$ cat src/rtl/addsub_arb_pkg.sv
// Shared types for the round-robin add/subtract arbiter: FSM encoding and index-width helper.
package addsub_arb_pkg;

   typedef enum logic [1:0] {
      ST_IDLE = 2'd0,
      ST_EXEC = 2'd1,
      ST_RESP = 2'd2
   } arb_state_t;

   localparam int NREQ_DEF = 4;
   localparam int W_DEF    = 4;

   // Index width for a requester count; never below one bit so ports stay legal.
   function automatic int idw(input int n);
      return (n > 1) ? $clog2(n) : 1;
   endfunction

endpackage

$ cat src/rtl/addsub_arbiter_rr_pick.sv
// Combinational round-robin picker: first set request at or above ptr, wrapping.
module rr_pick #(
   parameter int NREQ = 4,
   parameter int IDW  = 2
) (
   input  logic [NREQ-1:0] req,
   input  logic [IDW-1:0]  ptr,
   output logic [NREQ-1:0] grant,
   output logic [IDW-1:0]  idx,
   output logic            any
);

   always_comb begin
      grant = '0;
      idx   = '0;
      any   = 1'b0;
      for (int k = 0; k < NREQ; k++) begin
         if (!any && req[(int'(ptr) + k) % NREQ]) begin
            any                             = 1'b1;
            grant[(int'(ptr) + k) % NREQ]   = 1'b1;
            idx                             = IDW'((int'(ptr) + k) % NREQ);
         end
      end
   end

endmodule

$ cat src/rtl/addsub_arbiter.sv
// Round-robin arbiter sharing one ripple add/subtract datapath between NREQ requesters.
//   state | meaning
//   IDLE  | searching for a request from ptr upward; grant is combinational
//   EXEC  | latched operands ripple through the adder; result registered on exit
//   RESP  | result offered to the owner until it accepts
module addsub_arbiter
   import addsub_arb_pkg::*;
#(
   parameter  int NREQ = NREQ_DEF,
   parameter  int W    = W_DEF,
   localparam int IDW  = idw(NREQ)
) (
   input  logic            clk,
   input  logic            rst,
   input  logic [NREQ-1:0] req_valid,
   output logic [NREQ-1:0] req_ready,
   input  logic [NREQ*W-1:0] req_a,
   input  logic [NREQ*W-1:0] req_b,
   input  logic [NREQ-1:0] req_sub,
   output logic [NREQ-1:0] rsp_valid,
   input  logic [NREQ-1:0] rsp_ready,
   output logic [W:0]      rsp_data,
   output logic [IDW-1:0]  rsp_id,
   output logic            busy
);

   arb_state_t       state_q, state_d;
   logic [IDW-1:0]   ptr_q;
   logic [IDW-1:0]   owner_q;
   logic [W-1:0]     a_q, b_q;
   logic             sub_q;
   logic [W:0]       rsp_data_q;

   logic [NREQ-1:0]  pick_grant;
   logic [IDW-1:0]   pick_idx;
   logic             pick_any;
   logic [NREQ-1:0]  owner_oh;
   logic             load;
   logic             done;

   rr_pick #(.NREQ(NREQ), .IDW(IDW)) u_pick (
      .req   (req_valid),
      .ptr   (ptr_q),
      .grant (pick_grant),
      .idx   (pick_idx),
      .any   (pick_any)
   );

   assign owner_oh = NREQ'(1) << owner_q;

   // Ripple add/subtract: subtraction is a + ~b + 1, and bit W reports borrow rather than carry.
   logic [W-1:0] b_eff;
   logic [W-1:0] sum;
   logic [W:0]   carry;
   logic [W:0]   result;

   assign b_eff    = b_q ^ {W{sub_q}};
   assign carry[0] = sub_q;

   for (genvar i = 0; i < W; i++) begin : g_fa
      assign sum[i]     = a_q[i] ^ b_eff[i] ^ carry[i];
      assign carry[i+1] = (a_q[i] & b_eff[i]) | (carry[i] & (a_q[i] ^ b_eff[i]));
   end

   assign result = {carry[W] ^ sub_q, sum};

   always_comb begin
      state_d   = state_q;
      req_ready = '0;
      rsp_valid = '0;
      busy      = 1'b0;
      load      = 1'b0;
      done      = 1'b0;
      unique case (state_q)
         ST_IDLE: begin
            // no grant is shown while reset is pending, since it would be discarded
            if (pick_any && !rst) begin
               req_ready = pick_grant;
               load      = 1'b1;
               state_d   = ST_EXEC;
            end
         end
         ST_EXEC: begin
            busy    = 1'b1;
            state_d = ST_RESP;
         end
         ST_RESP: begin
            busy = 1'b1;
            if (!rst) rsp_valid = owner_oh;
            if (rsp_ready[owner_q]) begin
               done    = 1'b1;
               state_d = ST_IDLE;
            end
         end
         default: state_d = ST_IDLE;
      endcase
   end

   always_ff @(posedge clk) begin
      if (rst) begin
         state_q    <= ST_IDLE;
         ptr_q      <= '0;
         owner_q    <= '0;
         a_q        <= '0;
         b_q        <= '0;
         sub_q      <= 1'b0;
         rsp_data_q <= '0;
      end else begin
         state_q <= state_d;
         if (load) begin
            a_q     <= req_a[int'(pick_idx)*W +: W];
            b_q     <= req_b[int'(pick_idx)*W +: W];
            sub_q   <= req_sub[pick_idx];
            owner_q <= pick_idx;
         end
         if (state_q == ST_EXEC) rsp_data_q <= result;
         if (done) ptr_q <= (int'(owner_q) == NREQ-1) ? '0 : owner_q + IDW'(1);
      end
   end

   assign rsp_data = rsp_data_q;
   assign rsp_id   = owner_q;

endmodule

$ cat config.mk
export PLATFORM = asap7
export DESIGN_NAME = addsub_arbiter
export DESIGN_NICKNAME = d
export VERILOG_FILES = /design/src/rtl/addsub_arb_pkg.sv /design/src/rtl/addsub_arbiter_rr_pick.sv /design/src/rtl/addsub_arbiter.sv
export SDC_FILE = /design/constraint.sdc
export NUM_CORES = 1
export LEC_CHECK = 0
export BUFFER_PORTS_ARGS = -buffer_cell BUFx2_ASAP7_75t_R
export CORE_AREA = 1.5 1.5 8.4 11.9
export CORNER = TC
export DETAILED_ROUTE_END_ITERATION = 16
export DIE_AREA = 0 0 9.9 13.4
export PLACE_DENSITY = 0.64
export REMOVE_ABC_BUFFERS = 1
export SETUP_SLACK_MARGIN = 30.0
export SYNTH_ARGS = -nofsm -noshare
export SYNTH_HDL_FRONTEND = slang
export SYNTH_SLANG_ARGS = --single-unit
$ cat constraint.sdc
# times in ps, capacitances in fF
create_clock -name clk -period 500 [get_ports clk]
set_input_delay 100 -clock clk [delete_from_list [all_inputs] [get_ports clk]]
set_output_delay 100 -clock clk [all_outputs]
set_load 2 [all_outputs]
==> results of run 1 <==
[state kept, by name (all words and copies together) (netlist names)]
register and flops:
a_q 4, b_q 4, rsp_id 2, ptr_q 2, sub_q 1, state_q 2, rsp_data 5
[cell type report]
class	instances	share of cell area
Inverter	29	0.0417
Sequential cell	20	0.183
Clock buffer	4	0.0105
Tap cell	76	0.0697
Timing Repair Buffer	62	0.143
Multi-Input combinational cell	153	0.552
[per-layer routing]
| layer | GRT usage | up-vias |
|---|---|---|
| M1 | - | 906 |
| M2 | 0.107 | 1202 |
| M3 | 0.113 | 113 |
| M4 | 0.0110 | 38 |
| M5 | 0.0345 | 0 |
| M6 | 0 | 0 |
| M7 | 0 | - |
[critical path: stages]
cell and delay (ps):
BUFx2_ASAP7_75t_R 33, OR4x1_ASAP7_75t_R 52, NAND3x2_ASAP7_75t_R 47, INVx3_ASAP7_75t_R 35, AND4x2_ASAP7_75t_R 29, BUFx2_ASAP7_75t_R 21
[per-stage QoR]
stage | hold slack, ps | cells
finish | 78.1 | 344
global route | 77.8 | 344
CTS | 77.9 | 344
global placement | 78.7 | 340
detailed placement | 78.8 | 340
floorplan | 73.0 | 202
[placed cells by master (no fill, tap or decap)]
cell | netlist | routed
NOR2x1_ASAP7_75t_R | 8 | 8
OA21x2_ASAP7_75t_R | 7 | 7
NAND2x1_ASAP7_75t_R | 10 | 10
AND2x2_ASAP7_75t_R | 5 | 5
INVx2_ASAP7_75t_R | 2 | 2
NAND3x2_ASAP7_75t_R | 1 | 1
AO211x2_ASAP7_75t_R | 1 | 1
AND5x1_ASAP7_75t_R | 1 | 1
AOI22x1_ASAP7_75t_R | 1 | 1
OR4x1_ASAP7_75t_R | 6 | 6
AO21x1_ASAP7_75t_R | 18 | 18
BUFx2_ASAP7_75t_R | 9 | 64
AOI21x1_ASAP7_75t_R | 4 | 4
OR3x1_ASAP7_75t_R | 1 | 1
AOI211x1_ASAP7_75t_R | 1 | 1
XNOR2x2_ASAP7_75t_R | 1 | 1
INVx3_ASAP7_75t_R | 1 | 1
INVx1_ASAP7_75t_R | 26 | 26
OR2x2_ASAP7_75t_R | 1 | 1
OA22x2_ASAP7_75t_R | 3 | 3
BUFx4f_ASAP7_75t_R | 0 | 1
DFFHQNx1_ASAP7_75t_R | 20 | 20
BUFx3_ASAP7_75t_R | 4 | 1
AO21x2_ASAP7_75t_R | 1 | 1
AO221x1_ASAP7_75t_R | 7 | 7
AND4x2_ASAP7_75t_R | 1 | 1
AO221x2_ASAP7_75t_R | 1 | 1
XOR2x2_ASAP7_75t_R | 5 | 5
AND3x1_ASAP7_75t_R | 5 | 5
OAI21x1_ASAP7_75t_R | 3 | 3
AO22x1_ASAP7_75t_R | 1 | 1
NAND2x2_ASAP7_75t_R | 2 | 2
FAx1_ASAP7_75t_R | 3 | 3
OA211x2_ASAP7_75t_R | 55 | 55
[cell families after synthesis]
family                     synth area share
AOI/OAI and AO/OA                     0.440
buffers and inverters                 0.136
and+or+nand+nor                       0.150
DFF                                   0.215
xor gates and xnor gates             0.0355
adders and majority gates            0.0226
[Yosys cell counts (all sizes together) (4+ instances only)]
| cell | number |
|---|---|
| AND2 | 5 |
| AND3 | 5 |
| AO21 | 19 |
| AO221 | 8 |
| AOI21 | 4 |
| BUF | 21 |
| DFFHQN | 20 |
| INV | 29 |
| NAND2 | 12 |
| NOR2 | 8 |
| OA21 | 7 |
| OA211 | 55 |
| OR4 | 6 |
| XOR2 | 5 |
[power by group]
group | internal, mW | switching (mW) | leakage [nW]
logic | 0.0418 | 0.0355 | 21.1
clock network | 0.00985 | 0.0146 | 0.341
registers | 0.0579 | 0.00762 | 4.50
[worst min-delay path by stage]
stage | startpoint | endpoint | slack, ps | cells after the start
finish | a_q[2] | a_q[2] | 78 | 2
CTS | a_q[2] | a_q[2] | 78 | 2
global route | rst | state_q[1] | 78 | 2
floorplan | a_q[2] | a_q[2] | 73 | 2
detailed placement | a_q[2] | a_q[2] | 79 | 2
global placement | a_q[2] | a_q[2] | 79 | 2
==> impl_results.rst, run 1 <==
.. list-table::
   :header-rows: 1

   * - Metric
     - Value
   * - DRC violation count after routing
     - 0
   * - End point of the critical path
     - req_ready[3]
   * - Clock tree from TritonCTS
     - done
   * - Pin count of the biggest net entering global routing
     - 20
   * - Worst-path clk slew
     - 34 ps
   * - Static Leak
     - 25.9 nW
   * - Routed M2 length
     - 219 microns
   * - Detailed Route Iter0 Violations
     - roughly 180
   * - H-Tree Level Count
     - 1
   * - Post-placement setup slack
     - slightly above 80 ps
   * - Global-route wire length before repair
     - 971 microns
   * - FF-to-FF Start
     - ptr_q[1]
   * - Total Die Area
     - 133 sq um
   * - Number of global-route vias before repair
     - 2155
   * - Final hold violations
     - 0
   * - Top sig layer
     - M5
   * - Data arrival time of the critical path
     - 319 ps
   * - Worst setup slack after layout
     - 81.5 ps
   * - GRT Overall Usage
     - 0.0544
   * - RSZ-0062 raised after global routing
     - false
   * - Crit Reg-Reg Endpoint
     - b_q[3]
   * - # nets final
     - 318
   * - Register area share after synthesis
     - 0.215
   * - Area of the core region
     - 70.4 sq um
   * - Path class of the lowest-slack min-delay path
     - register to register
   * - Cells on worst reg2reg path
     - 5
   * - Final clock period utilization by the worst path
     - 0.837
   * - PostCTS Resize Cnt
     - 0
   * - Critical setup path kind
     - primary input to output port
   * - Final Cell Area
     - 31.8 sq um
   * - Initial Util
     - 0.385
   * - Most used flip-flop cell after synthesis
     - DFFHQNx1_ASAP7_75t_R
   * - Hold Buf Count CTS
     - 0
   * - Source-to-sink clock delay at the later pin of the worst-skew pair
     - 46 ps
   * - Cells taking the most area after synthesis
     - OA211x2_ASAP7_75t_R 24%, DFFHQNx1_ASAP7_75t_R 22%, AO21x1_ASAP7_75t_R 5.8%
   * - Distinct cell type count after synthesis
     - 36
   * - Total CTS buffers
     - 3
   * - Half-perimeter wire length of the detailed placement result
     - 500 microns
   * - Number of top-level design ports
     - 62
   * - Library cell occupying the most area in the post-synthesis netlist
     - OA211x2_ASAP7_75t_R
   * - Synthesized area divided by synthesized cell count
     - ~0.12 sq um
   * - Number of sinks handled by clock tree synthesis
     - 20
   * - Chip Height
     - 13.4 microns
   * - Count of endpoints failing setup in the final report
     - 0
   * - Count of antenna diodes in the layout
     - 0
   * - Run status
     - completed
   * - Total number of vias
     - roughly 2300
   * - First drt pass iteration count
     - 4
   * - Total congestion overflow
     - 0
   * - Gate count of the mapped netlist
     - 223
   * - M3 Routed Length
     - 298 microns
   * - Endpoint type of the worst setup path
     - output port
   * - Seq. cell area
     - 5.83 sq um
   * - Overall power of the completed layout
     - 0.167 mW
   * - Area fraction of the dominant cell type after synthesis
     - 0.237
   * - Launch point of the worst path
     - req_valid[3]
   * - Mapped cell area
     - 27.1 sq um
   * - Width of the chip
     - 9.90 microns
   * - Worst-Margin Slew
     - 108 ps
   * - Area Overhead vs Synth
     - 17.4%
   * - Minimum period implied by the final worst setup slack
     - 419 ps
   * - Layout fillers
     - 394
   * - Data required time of the worst path
     - around 400 ps
   * - Aggregate negative setup slack
     - 0 ps
   * - Detail-routed net length per standard cell
     - 1.76 microns
   * - Routed vias/inst
     - 6.57
   * - Synthesis-stage register bit count
     - 20
   * - Final wirelength
     - slightly above 600 microns
   * - Worst-path maximum fanout
     - 17
   * - Total area of multi-input combinational cells
     - 17.6 sq um
   * - Timing-limited maximum frequency
     - around 2.4 GHz
   * - Library cell used as clock root buffer
     - BUFx2_ASAP7_75t_R
   * - Async set-reset flop share out of synthesis
     - 0
   * - Total of warnings raised by yosys
     - 1
   * - Final count of pins violating max slew
     - 0
   * - Antenna Violating Nets Remaining
     - 0
   * - Fraction of layout cells with a size suffix above 1
     - 0.571
   * - Max-cap check violation count
     - 0
   * - Number of cell rows
     - 38
   * - Pwr/cell area
     - 5260 nW/um^2
   * - Max transition margin
     - 0.663
   * - Final weighted congestion in routability-driven placement
     - 0.506
   * - Critical Path Source Type
     - primary input
   * - Setup slack of the worst register-to-register path
     - 168 ps
   * - Maximum VDD drop
     - 0.934 mV
   * - Final cell utilization of the core
     - 0.452
   * - Placed Instance Area
     - 31.5 sq um
   * - Clock buffer depth
     - 2
   * - Quantity of I/O buffers inserted on ports
     - 61
   * - M4 Wirelength
     - ~38 microns
   * - Post-CTS setup buffer count
     - 0
   * - Clock skew
     - 3.52 ps
Power figures use the tool's default switching activity.
==> run 2: changes to the inputs <==
- clock period: 500 -> 430 ps (I/O delays scaled with it)
==> run 2 against run 1 <==
Net effect: via count shrank 1.3%; combinational power grew 17%; critical path depth is the same; register-to-register slack lost 71 ps; global-route usage grew 0.054 points.
==> impl_results.rst, run 2 (synthesis gave the netlist of run 1 again) <==
.. list-table::
   :header-rows: 1

   * - Metric
     - Value
   * - Commonest non-fill, non-tap cells in the layout
     - 64 x BUFx2_ASAP7_75t_R, 55 x OA211x2_ASAP7_75t_R, 26 x INVx1_ASAP7_75t_R
   * - Layout fillers
     - 430 (+9.1%)
   * - Quantity of I/O buffers inserted on ports
     - 61 (unchanged)
   * - Count of antenna diodes in the layout
     - 0 (unchanged)
   * - Clock buffer depth
     - 2 (unchanged)
   * - Area of the core region
     - 70.4 sq um (unchanged)
   * - Final hold violations
     - 0 (unchanged)
   * - Flip-flop count of the largest register, all copies and words added
     - 5 (unchanged)
   * - Path class of the lowest-slack min-delay path
     - primary input to register
   * - Number of top-level design ports
     - 62 (unchanged)
   * - Timing-limited maximum frequency
     - 2.69 GHz
   * - Worst setup slack after layout
     - 57.8 ps (-23.7 ps)
   * - Post-placement setup slack
     - 72.1 ps (-8.52 ps)
   * - Source-to-sink clock delay at the later pin of the worst-skew pair
     - 46 ps (about the same)
   * - RSZ-0062 raised after global routing
     - false
   * - Final weighted congestion in routability-driven placement
     - 0.507 (about the same)
   * - Static Leak
     - 25.9 nW (about the same)
   * - Endpoint type of the worst setup path
     - output port
   * - Overall power of the completed layout
     - 0.190 mW (+13%)
   * - Area Overhead vs Synth
     - 17.3% (about the same)
   * - DRC violation count after routing
     - 0 (unchanged)
   * - Non-filler instance count after layout
     - 344 (unchanged)
   * - Chip Height
     - 13.4 microns (unchanged)
   * - Fraction of layout cells with a size suffix above 1
     - 0.571 (unchanged)
   * - Hold Buf Count CTS
     - 0 (unchanged)
   * - Clock skew
     - 3.70 ps (+0.177 ps)
   * - Count of endpoints failing setup in the final report
     - 0 (unchanged)
   * - Final wirelength
     - 607 microns (unchanged)
   * - Total congestion overflow
     - 0 (unchanged)
   * - Number of cell rows
     - 38 (unchanged)
   * - PostCTS Resize Cnt
     - 0 (unchanged)
   * - Clock tree from TritonCTS
     - done
   * - Maximum VDD drop
     - 1.40 mV (+50%)
   * - Number of cells in the design after placement
     - 341 (+0.29%)
   * - Width of the chip
     - 9.90 microns (unchanged)
   * - Pwr/cell area
     - 5970 nW/um^2 (+13%)
   * - Critical setup path kind
     - register to output port
   * - Number of global-route vias before repair
     - 2146 (-0.42%)
   * - Library cell used as clock root buffer
     - BUFx2_ASAP7_75t_R
   * - Minimum period implied by the final worst setup slack
     - around 370 ps
   * - Initial Util
     - 0.385 (unchanged)
   * - # nets final
     - 319 (+0.31%)
   * - Max transition margin
     - 0.663 (about the same)
   * - Antenna Violating Nets Remaining
     - 0 (unchanged)
   * - Total CTS buffers
     - 3 (unchanged)
   * - H-Tree Level Count
     - 1 (unchanged)
   * - Pin count of the biggest net entering global routing
     - 20 (unchanged)
   * - Worst-Margin Slew
     - 108 ps (+0.0368 ps)
   * - Final count of pins violating max slew
     - 0 (unchanged)
   * - Total Die Area
     - 133 sq um (unchanged)
   * - Critical Path Source Type
     - register
   * - Global-route wire length before repair
     - 978 microns (+0.72%)
   * - Run status
     - completed
   * - Total number of vias
     - 2229 (-1.3%)
   * - Post-CTS setup buffer count
     - 0 (unchanged)
   * - Routed vias/inst
     - 6.48 (-1.3%)
   * - Detail-routed net length per standard cell
     - 1.76 microns (unchanged)
   * - Leading cell type in the layout, fill and taps excluded
     - BUFx2_ASAP7_75t_R
   * - First drt pass iteration count
     - 4 (unchanged)
   * - Worst-path clk slew
     - 32 ps (-3 ps)
   * - Number of sinks handled by clock tree synthesis
     - 20 (unchanged)
   * - Data required time of the worst path
     - 344 ps (-56 ps)
   * - Data arrival time of the critical path
     - 286 ps (-32 ps)
   * - Max-cap check violation count
     - 0 (unchanged)
   * - GRT Overall Usage
     - 0.0550 (+0.000539)
   * - Worst-path maximum fanout
     - 11 (-6)
   * - Final clock period utilization by the worst path
     - 0.866
   * - Half-perimeter wire length of the detailed placement result
     - 504 microns (+0.92%)
   * - Detailed Route Iter0 Violations
     - 130 (-28%)
   * - Aggregate negative setup slack
     - 0 ps (unchanged)
[run 2: metal layers]
metal | vias up | wire length [microns] | part of all wire | GRT usage
M7 | - | 0 | 0 | 0
M3 | 114 | 310 | 0.51 | 0.120
M1 | 907 | - | - | -
M4 | 40 | 30 | 0.049 | 0.0107
M6 | 0 | 0 | 0 | 0
M2 | 1168 | 217 | 0.36 | 0.103
M5 | 0 | 49 | 0.081 | 0.0332
[run 2: critical path: stages, from the launching register on]
cell                  delay, ps
DFFHQNx1_ASAP7_75t_R         94
INVx2_ASAP7_75t_R            43
AOI22x1_ASAP7_75t_R          25
NOR2x1_ASAP7_75t_R           13
AO21x1_ASAP7_75t_R           24
AND3x1_ASAP7_75t_R           17
BUFx2_ASAP7_75t_R            21
[run 2: final cells by class]
cell class / instances / area [sq um] / area share
timing repair buffer: 63 / 4.62 / 0.145
sequential: 20 / 5.83 / 0.184
inverter: 29 / 1.33 / 0.0418
tap: 76 / 2.22 / 0.0698
clock buffer: 3 / 0.219 / 0.00688
multi-input combinational: 153 / 17.6 / 0.553
[run 2: power breakdown]
part | internal (mW) | leakage, nW | switching, mW | total (mW)
Clock | 0.00731 | 0.205 | 0.0155 | 0.0228
Sequential | 0.0674 | 4.50 | 0.00889 | 0.0762
Combinational | 0.0490 | 21.2 | 0.0415 | 0.0906
Total | 0.124 | 25.9 | 0.0659 | 0.190
[run 2: final timing paths]
| path | from | endpoint | slack, ps | cells past startpoint |
|---|---|---|---|---|
| hold reg to reg | a_q[2] | a_q[2] | 78 | 2 |
| setup / recovery | ptr_q[1] | req_ready[0] | 58 | 6 |
| setup reg to reg | ptr_q[1] | b_q[3] | 97 | 5 |
| hold / removal | rst | state_q[1] | 70 | 2 |
[run 2: metrics by stage]
step	area, sq um	hold slack (ps)	util
floorplan	24.7	73.0	-
global placement	31.6	78.2	0.448
detailed placement	31.6	78.3	0.448
CTS	31.8	70.2	0.452
global route	31.8	70.0	0.452
finish	31.8	70.1	0.452
==> run 3: changes to the inputs <==
- CORE_AREA: 1.5 1.5 8.4 11.9 -> 1.5 1.5 7.3 10.3
- DIE_AREA: 0 0 9.9 13.4 -> 0 0 8.8 11.8
- PLACE_DENSITY: 0.64 -> 0.84
- RECOVER_POWER: unset -> 50
- clock period: 430 -> 481 ps (I/O delays scaled with it)
==> run 3 against run 2 <==
Net effect: register-to-register slack improved by 53 ps; clock power grew 11%; sequential share of layout area is 0.27 points higher; non-clock buffer count decreased by 1; wire length decreased by 6.9%; final cell count down 3.5%; highest routed layer unchanged; core utilization is 18 points higher; via count grew 2.5%; combinational power down 12%.
==> impl_results.rst, run 3 (synthesis gave the netlist of run 1 again) <==
.. list-table::
   :header-rows: 1

   * - Metric
     - Value
   * - Run status
     - completed
   * - Power share of the sequential group
     - 0.393 (-0.009)
   * - Fraction of layout cells with a size suffix above 1
     - 0.567 (-0.00373)
   * - Logic gate share of total power
     - 0.461 (-0.017)
   * - Number of cell rows
     - 32 (-16%)
   * - H-Tree Level Count
     - 1 (unchanged)
   * - Count of endpoints failing setup in the final report
     - 0 (unchanged)
   * - Total number of vias
     - 2285 (+2.5%)
   * - Total CTS buffers
     - 3 (unchanged)
   * - Quantity of I/O buffers inserted on ports
     - 61 (unchanged)
   * - Final hold violations
     - 0 (unchanged)
   * - Pin count of the biggest net entering global routing
     - 20 (unchanged)
   * - PostCTS Resize Cnt
     - 0 (unchanged)
   * - Clock tree from TritonCTS
     - done
   * - Chip Height
     - 11.8 microns (-12%)
   * - P_sw
     - 0.0596 mW (-9.6%)
   * - Worst-path maximum fanout
     - 17 (+6)
   * - Data arrival time of the critical path
     - 344 ps (+58 ps)
   * - Number of sinks handled by clock tree synthesis
     - 20 (unchanged)
   * - Final clock period utilization by the worst path
     - 0.915
   * - Layout fillers
     - 292 (-32%)
   * - Worst setup slack after layout
     - 40.7 ps (-17.2 ps)
   * - Endpoint type of the worst setup path
     - output port
   * - Routed vias/inst
     - 6.88 (+6.2%)
   * - Minimum period implied by the final worst setup slack
     - 440 ps
   * - Leading cell type in the layout, fill and taps excluded
     - BUFx2_ASAP7_75t_R
   * - Total congestion overflow
     - 0 (unchanged)
   * - Max-cap check violation count
     - 0 (unchanged)
   * - Static Leak
     - 25.8 nW (-0.40%)
   * - Flip-flop count of the largest register, all copies and words added
     - 5 (unchanged)
   * - Antenna Violating Nets Remaining
     - 0 (unchanged)
   * - Post-CTS setup buffer count
     - 0 (unchanged)
   * - Commonest non-fill, non-tap cells in the layout
     - 65 x BUFx2_ASAP7_75t_R, 55 x OA211x2_ASAP7_75t_R, 26 x INVx1_ASAP7_75t_R
   * - Final count of pins violating max slew
     - 0 (unchanged)
   * - Timing-limited maximum frequency
     - about 2.3 GHz
   * - Worst-path cell chain
     - BUFx2, OR4x1, NAND3x1, INVx3, AND4x2, BUFx2
   * - Post-placement setup slack
     - 72.3 ps (+0.264 ps)
   * - Aggregate negative setup slack
     - 0 ps (unchanged)
   * - Critical Path Source Type
     - primary input
   * - # nets final
     - 318 (-0.31%)
   * - Count of antenna diodes in the layout
     - 0 (unchanged)
   * - Width of the chip
     - 8.80 microns (-11%)
   * - Pwr/cell area
     - 5540 nW/um^2 (-7.2%)
   * - Hold Buf Count CTS
     - 0 (unchanged)
   * - Max transition margin
     - 0.573 (-0.0905)
   * - CP delay by family, top
     - simple AND/OR/NAND/NOR gates
   * - Worst-path clk slew
     - 35 ps (+3 ps)
   * - Number of global-route vias before repair
     - 2199 (+2.5%)
   * - Data required time of the worst path
     - 385 ps (+41 ps)
   * - Number of top-level design ports
     - 62 (unchanged)
   * - Detail-routed net length per standard cell
     - 1.70 microns (-3.6%)
   * - RSZ-0062 raised after global routing
     - false
   * - Slowest stage cell on the critical path
     - NAND3x1_ASAP7_75t_R
   * - Global-route wire length before repair
     - 905 microns (-7.5%)
   * - Cell repeated most along the worst path
     - BUFx2_ASAP7_75t_R
   * - Area of the core region
     - 49.9 sq um (-29%)
   * - Library cell used as clock root buffer
     - BUFx2_ASAP7_75t_R
   * - Buffering stage count on the worst path with inverters included
     - 3 (+1)
   * - GRT Overall Usage
     - 0.0648 (+0.00977)
   * - Half-perimeter wire length of the detailed placement result
     - 467 microns (-7.3%)
   * - Detailed Route Iter0 Violations
     - 54 (-58%)
   * - Initial Util
     - 0.542 (+0.158)
   * - Switching share of total power
     - 0.344 (-0.00386)
   * - Cell-internal power
     - 0.114 mW (-8.0%)
   * - Clock buffer depth
     - 2 (unchanged)
   * - Source-to-sink clock delay at the later pin of the worst-skew pair
     - 46 ps (about the same)
   * - Critical setup path kind
     - primary input to output port
   * - Clock skew
     - 3.54 ps (-0.157 ps)
   * - Area Overhead vs Synth
     - 15.6%
   * - Total Die Area
     - 104 sq um (-22%)
   * - First drt pass iteration count
     - 4 (unchanged)
   * - CP peak stage delay
     - 70 ps (-24 ps)
   * - Worst-Margin Slew
     - 137 ps (+29.0 ps)
   * - DRC violation count after routing
     - 0 (unchanged)
   * - Maximum VDD drop
     - 2.62 mV (+87%)
   * - Path class of the lowest-slack min-delay path
     - primary input to register
   * - Relative contribution of the clock network to total power
     - 0.147 (+0.027)
   * - Final weighted congestion in routability-driven placement
     - 0.499 (-1.4%)
   * - Final wirelength
     - 565 microns (-6.9%)
[run 3: cell type report]
cell class	instances	area [sq um]	share of cell area
multi-input cells	153	17.4	0.557
flip-flops and latches	20	5.83	0.186
repair buffers	62	4.52	0.144
well taps	64	1.87	0.0596
inverters	29	1.33	0.0424
clock buffers	4	0.335	0.0107
[run 3: power by group through the flow]
stage                     logic [mW]  clock network [mW]  registers, mW
after detailed placement      0.0805                   0         0.0704
after global placement        0.0800                   0         0.0702
after CTS                     0.0806              0.0254         0.0682
after floorplan               0.0629                   0         0.0694
after global routing          0.0841              0.0266         0.0687
final                         0.0799              0.0254         0.0681
[run 3: layer usage]
layer / GRT usage / vias to the layer above / routed length [microns]
M2: 0.116 / 1212 / 175
M6: 0 / 0 / 0
M5: 0.0384 / 0 / 50
M3: 0.140 / 128 / 288
M1: - / 907 / -
M4: 0.0205 / 38 / 49
M7: 0 / - / 0
[run 3: path summary, 6_finish.rpt]
path / startpoint / to / slack (ps) / depth (start not counted)
setup / recovery: req_valid[3] / req_ready[3] / 41 / 6
hold / removal: rst / state_q[1] / 76 / 2
setup reg to reg: ptr_q[1] / a_q[3] / 150 / 5
hold reg to reg: a_q[2] / a_q[2] / 77 / 2
[run 3: stage by stage]
stage                util  total power, mW  area, sq um  hold slack [ps]  cells
floorplan               -            0.132         24.7             73.0    202
global route        0.627            0.179         31.3             77.4    332
CTS                 0.630            0.174         31.4             76.3    332
global placement    0.623            0.150         31.1             77.4    328
finish              0.627            0.173         31.3             76.1    332
detailed placement  0.623            0.151         31.1             78.4    328
